<file path="src/rtl/intr_mode_fifo_if.sv">
// rtl/intr_mode_fifo_if.sv - enqueue/dequeue handshake and status bundle for the interrupt mode queue
interface intr_mode_fifo_if #(
    parameter int MODE_W = 3,
    parameter int DEPTH  = 8
);
    logic                     enqueue;
    logic [MODE_W-1:0]        In_mode;
    logic                     dequeue;
    logic                     clr_ovf;
    logic                     Q;
    logic [MODE_W-1:0]        mode;
    logic                     full;
    logic [$clog2(DEPTH):0]   count;
    logic                     overflow;

    // Interrupt sources / dispatch side drive requests and watch status
    modport master (
        output enqueue, In_mode, dequeue, clr_ovf,
        input  Q, mode, full, count, overflow
    );

    // The queue itself
    modport slave (
        input  enqueue, In_mode, dequeue, clr_ovf,
        output Q, mode, full, count, overflow
    );
endinterface

</file>
<file path="src/rtl/intr_mode_fifo.sv">
// rtl/intr_mode_fifo.sv - circular queue of pending interrupt mode codes with dedup and sticky overflow
module intr_mode_fifo #(
    parameter int MODE_W = 3,
    parameter int DEPTH  = 8,
    parameter int DEDUP  = 0
) (
    input  logic             clk,
    input  logic             rst,
    intr_mode_fifo_if.slave  bus
);
    localparam int PTR_W = $clog2(DEPTH);
    localparam int CNT_W = PTR_W + 1;

    logic [MODE_W-1:0] entry_q [DEPTH];
    logic [PTR_W-1:0]  head_q;
    logic [PTR_W-1:0]  head_d;
    logic [CNT_W-1:0]  count_q;
    logic [CNT_W-1:0]  count_d;
    logic              ovf_q;
    logic              ovf_d;

    logic              not_empty;
    logic              deq_ok;
    logic              enq_cand;
    logic              dup_hit;
    logic              is_dup;
    logic              has_room;
    logic              enq_ok;
    logic              ovf_evt;
    logic [PTR_W-1:0]  wr_slot;
    logic [PTR_W-1:0]  scan_slot;

    assign not_empty = (count_q != '0);
    assign deq_ok    = bus.dequeue & not_empty;
    assign enq_cand  = bus.enqueue & (bus.In_mode != '0);
    // A full queue still accepts when the head leaves in the same cycle
    assign has_room  = (count_q != CNT_W'(DEPTH)) | deq_ok;
    // When count == DEPTH the low bits wrap to head, which is the slot being freed
    assign wr_slot   = head_q + count_q[PTR_W-1:0];

    // Scan valid entries for a pending copy of In_mode; a departing head does not count
    always_comb begin
        dup_hit   = 1'b0;
        scan_slot = '0;
        for (int i = 0; i < DEPTH; i++) begin
            scan_slot = head_q + PTR_W'(i);
            if ((CNT_W'(i) < count_q) && !(deq_ok && (i == 0)) &&
                (entry_q[scan_slot] == bus.In_mode)) begin
                dup_hit = 1'b1;
            end
        end
    end

    assign is_dup  = (DEDUP != 0) && dup_hit;
    assign enq_ok  = enq_cand & ~is_dup & has_room;
    assign ovf_evt = enq_cand & ~is_dup & ~has_room;

    // Next-state for head, count and the sticky flag (a new event beats clr_ovf)
    always_comb begin
        head_d  = deq_ok ? head_q + PTR_W'(1) : head_q;
        count_d = count_q + CNT_W'(enq_ok) - CNT_W'(deq_ok);
        ovf_d   = ovf_evt ? 1'b1 : (bus.clr_ovf ? 1'b0 : ovf_q);
    end

    // Register update; the enqueue write follows the head clear so it wins on a shared slot
    always_ff @(posedge clk) begin
        if (rst) begin
            for (int i = 0; i < DEPTH; i++) begin
                entry_q[i] <= '0;
            end
            head_q  <= '0;
            count_q <= '0;
            ovf_q   <= 1'b0;
        end else begin
            if (deq_ok) begin
                entry_q[head_q] <= '0;
            end
            if (enq_ok) begin
                entry_q[wr_slot] <= bus.In_mode;
            end
            head_q  <= head_d;
            count_q <= count_d;
            ovf_q   <= ovf_d;
        end
    end

    assign bus.Q        = not_empty;
    assign bus.mode     = not_empty ? entry_q[head_q] : '0;
    assign bus.full     = (count_q == CNT_W'(DEPTH));
    assign bus.count    = count_q;
    assign bus.overflow = ovf_q;
endmodule
</file>
<file path="src/flat_wrapper.sv">
// flat-port wrapper written by rule: the top's interface ports become plain ports
module intr_mode_fifo_flat 
#(
    parameter int MODE_W = 3,
    parameter int DEPTH  = 8,
    parameter int DEDUP  = 0
)
  (clk, rst, bus_enqueue, bus_In_mode, bus_dequeue, bus_clr_ovf, bus_Q, bus_mode, bus_full, bus_count, bus_overflow);
  intr_mode_fifo_if #(.MODE_W(MODE_W), .DEPTH(DEPTH)) bus_i ();
  input  logic clk;
  input  logic rst;
  input wire logic [$bits(bus_i.enqueue)-1:0] bus_enqueue;
  input wire logic [$bits(bus_i.In_mode)-1:0] bus_In_mode;
  input wire logic [$bits(bus_i.dequeue)-1:0] bus_dequeue;
  input wire logic [$bits(bus_i.clr_ovf)-1:0] bus_clr_ovf;
  output wire logic [$bits(bus_i.Q)-1:0] bus_Q;
  output wire logic [$bits(bus_i.mode)-1:0] bus_mode;
  output wire logic [$bits(bus_i.full)-1:0] bus_full;
  output wire logic [$bits(bus_i.count)-1:0] bus_count;
  output wire logic [$bits(bus_i.overflow)-1:0] bus_overflow;
  assign bus_i.enqueue = bus_enqueue;
  assign bus_i.In_mode = bus_In_mode;
  assign bus_i.dequeue = bus_dequeue;
  assign bus_i.clr_ovf = bus_clr_ovf;
  assign bus_Q = bus_i.Q;
  assign bus_mode = bus_i.mode;
  assign bus_full = bus_i.full;
  assign bus_count = bus_i.count;
  assign bus_overflow = bus_i.overflow;
  intr_mode_fifo #(.MODE_W(MODE_W), .DEPTH(DEPTH), .DEDUP(DEDUP)) u_core (.clk(clk), .rst(rst), .bus(bus_i));
endmodule
</file>
<file path="config.mk">
export PLATFORM = asap7
export DESIGN_NAME = intr_mode_fifo_flat
export DESIGN_NICKNAME = d
export VERILOG_FILES = /design/src/rtl/intr_mode_fifo_if.sv /design/src/rtl/intr_mode_fifo.sv /design/src/flat_wrapper.sv
export SDC_FILE = /design/constraint.sdc
export NUM_CORES = 1
export LEC_CHECK = 0
export BUFFER_PORTS_ARGS = -buffer_cell BUFx4_ASAP7_75t_R
export CELL_PAD_IN_SITES_DETAIL_PLACEMENT = 0
export CELL_PAD_IN_SITES_GLOBAL_PLACEMENT = 1
export CORE_UTILIZATION = 46
export CORNER = TC
export CTS_CLUSTER_SIZE = 30
export DETAILED_ROUTE_END_ITERATION = 16
export PLACE_DENSITY_LB_ADDON = 0.1
export RECOVER_POWER = 25
export SYNTH_ARGS = -nofsm -noshare
export SYNTH_HDL_FRONTEND = slang
export SYNTH_SLANG_ARGS = --single-unit
</file>
<file path="constraint.sdc">
# times in ps, capacitances in fF
create_clock -name clk -period 954 [get_ports clk]
set_input_delay 190.8 -clock clk [delete_from_list [all_inputs] [get_ports clk]]
set_output_delay 190.8 -clock clk [all_outputs]
set_load 3 [all_outputs]
</file>
=== Yosys cells after proc, flatten, opt, wreduce, memory -nomap -nowiden ===
Memory sizes are Yosys's and may differ from the RTL's. A register that Yosys moved wholly into a read port is not among the register bits.
Cells that the tools add are included.

* Bits in writable memories: 24
* Input bits: 8
* Word-level logic and storage cells: 40
* Flip-flop bits (word level): 8
* ROM bits: 0
* Latch bits: 0
* Memories kept: 1

{| class="wikitable"
|+ Memories
! memory !! depth !! bits a word !! rd ports !! clocked after memory_dff !! wr ports !! line !! source
|-
| u_core.entry_q || 8 || 3 || 1 || 1 || 8 || intr_mode_fifo.sv:14 || <nowiki>logic [MODE_W-1:0] entry_q [DEPTH];</nowiki>
|}

* Divide/modulo/power cells: 0
* Bitwise gates (word level): 6
* Eq/ne operators: 2
* Add/sub/neg operators: 4
* Mux-type cells: 19
* Shifts and indexed selects: 0
* Order comparisons: 0
* $mul: 0
* Reduce and logical (&&, ||, !) cells: 5

{| class="wikitable"
|+ Operator list
! operator !! number
|-
| two-way mux 3 bit || 7
|-
| two-way mux 1 bit || 12
|-
| OR reduction 3 bit || 2
|-
| adder 4 x 1 -> 4 bit || 1
|-
| bitwise AND 1 bit || 4
|-
| equality test 4 bit (second input constant) || 1
|-
| != test 4 bit (second input constant) || 1
|-
| nonzero test 4 bit || 1
|-
| subtractor 4 x 1 -> 4 bit || 1
|-
| adder 3 x 1 -> 3 bit (second input constant) || 1
|-
| adder 3 bit || 1
|-
| nonzero test 3 bit || 1
|-
| nonzero test 2 bit || 1
|-
| inverter 1 bit || 1
|-
| bitwise OR 1 bit || 1
|}

=== Longest topological paths before layout ===
Gate-level depths: netlist of the first run.

* Depth after elaboration: 9
* Mapped depth: 9
* Gate-level depth less buffers: 7

=== Worst setup path after synthesis of the first run ===
Ideal clock, no wire load.

* Kind: flip-flop to output port
* From: reg with a tool-made name
* To: out bus_mode[1]
* Slack: 548.9 ps
* Data required time: 763.2 ps
* Buffers on the path: 2
* Cell stages (with the launch flop): 7
* Arrival time: 214.3 ps
* Path through: DFFHQNx1 > BUFx2 > BUFx2 > NAND2x1 > OA211x2 > OR3x1 > AND3x1

{| class="wikitable"
|+ RTL lines
! item !! line !! source
|-
| to (decl) || flat_wrapper.sv:17 || <nowiki>output wire logic [$bits(bus_i.mode)-1:0] bus_mode;</nowiki>
|}

==> run metrics, run 1 <==
outcome finished, final reports clean; pwr dens 4800 nW/um2; Synth Warn # 1; vias in the first global route around 2100; post-synth cell types 31; CP arrival between 300 and 400 ps; crit path capture type output pin; WL per Instance a little over 2 um; top_reg_cell synth DFFHQNx1; Synth area leader DFFHQNx1; synthesized flop and latch total 35; Compound-Gate Fraction of Synth Area 0.167; Chip Height between 10 and 15 um; Design Power between 0.00015 and 0.0002 W; GPL Wtd Cong ~0.55; fin crit period about 520 ps; Inserted Clock Buffers 5; CP required roughly 760 ps; Slowest cell on crit path DFFHQNx1; postcts setup bufs 0; post-place setup slack just under 500 ps; global-route wire length before repair approximately 1.1 mm; main combinational cell family by area after synthesis simple AND/OR/NAND/NOR gates; slowest stage delay, CP approximately 140 ps; post-synthesis instance area between 30 and 40 um2; sequential share of the synthesized area 0.310; adder-cell share of the synthesized area 0.0124; number of setup violations in the final report 0; Vias per Instance 7.12; Hold Slack about 76 ps; xor/xnor share of the synthesized area 0.0399; Worst VDD drop about 0.93 mV; die footprint approximately 110 um2; flop2flop setup slack 584 ps; initial cell density of the core 0.466; HPWL after DPL 494 um; CTS Hold Bufs 0; worst path bufs/invs 1; clk_skew 5.75 ps; Final WS setup approximately 440 ps; DRT iter0 DRCs 42; relative slew slack 0.331; Root Buffer Master BUFx2; async set or reset register ratio after synthesis 0; via count 2385; crit-path max FO 24; Total GRT Usage 0.0762; IO Port Bufs 17; nets between 200 and 300; Fin. Hold Viols 0; ant diodes 0; area fraction of the dominant cell type after synthesis 0.310; mean area per synthesized cell ~0.12 um2; synth top area cells DFFHQNx1 (31%), AND5x1 (8.5%), AND3x1 (7.4%); Worst Hold Class reg -> reg; Slew Viols, Final 0; CTS sink count 35; area added between synthesis and finish 5.81%; Post-Syn Nets 280; # rows 31; CTS tree done; Die Wd between 10 and 15 um; MaxCap Viol Count 0; Critical Path, Cell by Cell NAND2x1 > OA211x2 > OR3x1 > AND3x1 > BUFx4; area of the core 70.5 um2; drc violations 0; CP startpoint kind flop; Worst Tran Pin Value 214 ps; Worst-Skew Late Latency ~53 ps; kind of critical path reg -> out; post-cts resize count 0; share of post-route cells with drive strength above 1 0.322; Syn Inst Count 270; RSZ-0062 raised after global routing false; Fill cells 393; largest net degree at the start of global routing 33; Ports 18; CTS clock-pin slew for the worst setup and hold paths between 30 and 40 ps; Max Freq between 1500 and 2000 MHz; simple logic cell fraction of the synthesized area 0.344; period utilisation layout 0.543; DRT Wirelength ~680 um; TNS Setup 0 ps; cell family with most CP delay flip-flops; clk buf depth 2; CTS H-tree lvls 2; post-route ant nets 0; Overflow after GRT 0; Lkg Pwr roughly 31 nW; First-pass DRT Iterations 2
-- cell families (layout without fill, tap and decap cells) --
group                    after synthesis  count (layout)
flip-flops                            35              35
AND/OR/NAND/NOR                      115             115
AO/OA/AOI/OAI                         48              48
XOR/XNOR                               8               8
adder cells (fa/ha/maj)                2               2
buffers and inverters                 62              65
-- tightest hold or removal path, stage by stage (launching register included) --
cell and delay [ps]:
DFFHQNx1 59, NOR2x1 13, OA21x2 22
-- cell usage after synthesis (2+ instances only) --
master    instances
DFFHQNx1         35
XOR2x2            2
OR5x1             4
AND3x1           28
AND4x1            3
BUFx2             8
AO21x1            4
BUFx3             5
OR3x1             8
AO21x2           21
NAND2x1          17
BUFx6f            9
OR4x1            14
XNOR2x1           2
OR2x2             3
OA31x2            3
FAx1              2
OA211x2          15
XNOR2x2           4
OA21x2            3
AND5x1           24
AND2x2            9
INVx1            38
NOR2x1            2
-- cell usage in the layout (no fill, tap or decap) --
cell / n
OR4x1: 14
OR2x2: 3
INVx2: 1
DFFHQNx1: 35
AND2x2: 9
AO21x1: 4
AOI21x1: 1
XNOR2x2: 4
AOI211x1: 1
BUFx10: 1
INVx3: 1
BUFx2: 6
BUFx4: 16
INVx1: 38
AND3x1: 28
NOR2x1: 2
OA21x2: 3
OR3x1: 8
NAND2x1: 17
FAx1: 2
NAND3x1: 1
AO21x2: 21
NOR3x1: 1
OR5x1: 4
AND4x1: 3
OA211x2: 15
AND5x1: 24
OA31x2: 3
XNOR2x1: 2
OR2x4: 1
XOR2x2: 2
BUFx3: 1
BUFx4f: 1
-- per-stage QoR --
step                 util  area (um2)  std cells
detailed placement  0.483        34.1        327
global placement    0.483        34.1        327
floorplan               -        32.9        270
finish              0.494        34.8        335
CTS                 0.494        34.8        335
global route        0.494        34.8        335
-- layer usage --
metal | routed length (um) | global-route usage | up-vias | share of wire
M7 | 0 | 0 | - | 0
M6 | 0 | 0 | 0 | 0
M5 | 8 | 0.0141 | 0 | 0.012
M4 | 55 | 0.0213 | 10 | 0.081
M3 | 322 | 0.146 | 131 | 0.47
M2 | 292 | 0.189 | 1278 | 0.43
M1 | - | - | 966 | -
-- flip-flops by register name, indices dropped and copies added (netlist names), named ones only --
name and cells:
u_core.bus.overflow 1, u_core.bus.count 4, u_core.entry_q 24, u_core.head_q 3
-- final timing paths --
check                           start                   end  cells after the start
setup / recovery                 flop           bus_mode[0]                      5
hold / removal    u_core.bus.overflow   u_core.bus.overflow                      2
setup reg to reg  u_core.bus.count[0]  u_core.entry_q[1][0]                      6
hold reg to reg   u_core.bus.overflow   u_core.bus.overflow                      2
-- cell type report --
type | count | area, um2 | share of cell area
multi-input combinational | 173 | 18.5 | 0.532
sequential | 35 | 10.2 | 0.293
tap | 62 | 1.81 | 0.0519
timing repair buffer | 18 | 1.79 | 0.0515
inverter | 39 | 1.72 | 0.0494
clock buffer | 7 | 0.685 | 0.0197
clock inverter | 1 | 0.0729 | 0.00209
-- report_power, final --
group	switching (W)	total [W]	internal, W	leakage [nW]
Combinational	0.0000402	0.0000759	0.0000357	22.7
Clock	0.0000156	0.0000276	0.0000120	0.861
Sequential	0.0000107	0.0000636	0.0000529	7.72
Total	0.0000665	0.000167	0.000101	31.3
Power figures use the tool's default switching activity.
==> run 2: changes to the inputs <==
- clock period: 954 -> 480 ps (I/O delays scaled with it)
==> run 2 against run 1 <==
Non-clock buffer count increased by 1. Cell area about the same. Largest cell class unchanged. Core utilization about the same.
==> run metrics, run 2 (synthesized netlist as in run 1, its figures left out) <==
RSZ-0062 raised after global routing false; fin area 34.8 um2; post-place setup slack 111 ps; Ports 18; Overflow after GRT 0; commonest non-fill, non-tap cell in the layout INVx1; fin crit period 425 ps; area added between synthesis and finish 5.85%; CTS Hold Bufs 0; postcts setup bufs 0; # rows 31; Chip Height between 10 and 15 um; ant diodes 0; DRT Wirelength between 600 and 700 um; CTS sink count 35; Worst Tran Pin Value 187 ps; Slew Viols, Final 0; Worst-Skew Late Latency ~52 ps; DP Area between 30 and 40 um2; die footprint ~110 um2; Total GRT Usage 0.0749; most frequent cells in the layout INVx1 (39), DFFHQNx1 (35), AND3x1 (28), AND5x1 (24), AO21x2 (21); area of the core roughly 71 um2; nets between 200 and 300; CTS H-tree lvls 2; global-route wire length before repair ~1.0 mm; GPL Wtd Cong roughly 0.54; CP required 384 ps; CTS clock-pin slew for the worst setup and hold paths 34 ps; First-pass DRT Iterations 4; FF-to-FF End u_core.bus.count[2]; relative slew slack 0.416; Lkg Pwr 31.2 nW; period utilisation layout 0.886; CTS tree done; Inserted Clock Buffers 5; clk_skew around 4.3 ps; crit path capture type output pin; post-cts resize count 0; HPWL after DPL approximately 490 um; Worst Hold Class in -> reg; hold wc startpoint rst; CP startpoint kind flop; MaxCap Viol Count 0; via count ~2400; Reg2Reg Depth 7; largest net degree at the start of global routing 26; share of post-route cells with drive strength above 1 0.321; TNS Setup 0 ps; Fin. Hold Viols 0; WL per Instance between 1.5 and 2 um; Max Freq ~2400 MHz; crit-path max FO 12; Final WS setup approximately 55 ps; Root Buffer Master BUFx2; flop2flop setup slack ~100 ps; Die Wd between 10 and 15 um; outcome finished, final reports clean; drc violations 0; clk buf depth 2; Worst VDD drop roughly 2.0 mV; Vias per Instance roughly 7.2; kind of critical path reg -> out; pwr dens about 9400 nW/um2; WHS Path Cells 2; vias in the first global route between 2000 and 2500; Most flops, register u_core.entry_q; post-route ant nets 0; CP arrival about 330 ps; initial cell density of the core 0.466; r2r startpoint u_core.bus.count[0]; DRT iter0 DRCs 54; IO Port Bufs 17; number of setup violations in the final report 0; Largest register FFs 24
## run 2: worst max-delay path by stage
| stage | slack [ps] | startpoint | to | depth (start not counted) |
|---|---|---|---|---|
| detailed placement | 111 | u_core.bus.count[0] | u_core.bus.count[2] | 7 |
| global route | 40 | u_core.bus.count[0] | bus_mode[0] | 4 |
| finish | 55 | u_core.bus.count[0] | bus_mode[0] | 4 |
| global placement | 110 | u_core.bus.count[0] | u_core.bus.count[2] | 7 |
| CTS | 54 | flop | bus_mode[1] | 5 |
| floorplan | 105 | u_core.bus.count[0] | u_core.entry_q[0][1] | 7 |
## run 2: worst max-delay path, cell delays in order (launching register included)
cell and delay (ps):
DFFHQNx1 101, AND4x1 77, INVx1 43, AND3x1 25, BUFx4 28
## run 2: per-layer routing
layer | share of wire | wire (um) | track usage
M2 | 0.44 | 292 | 0.185
M3 | 0.47 | 315 | 0.143
M4 | 0.075 | 50 | 0.0202
M5 | 0.013 | 9 | 0.0161
M6 | 0 | 0 | 0
M7 | 0 | 0 | 0
## run 2: layout make-up
cell class	instances	area (um2)
timing repair buffer	19	1.91
tap	62	1.81
clock buffer	8	0.671
inverter	39	1.71
multi-input combinational	173	18.5
sequential	35	10.2
fill	395	35.7
## run 2: report_power, final
group | internal (W) | total (W) | switching, W
Sequential | 0.000105 | 0.000126 | 0.0000210
Combinational | 0.0000710 | 0.000151 | 0.0000799
Clock | 0.0000202 | 0.0000494 | 0.0000293
## run 2: metrics by stage
stage                     utilization  std cells  total power (W)  hold slack [ps]
after CTS                       0.494        336         0.000327             58.7
after global routing            0.494        336         0.000338             56.7
after detailed placement        0.484        328         0.000281             75.3
after global placement          0.484        328         0.000281             75.4
final                           0.494        336         0.000327             59.6
after floorplan                     -        270         0.000270             72.7
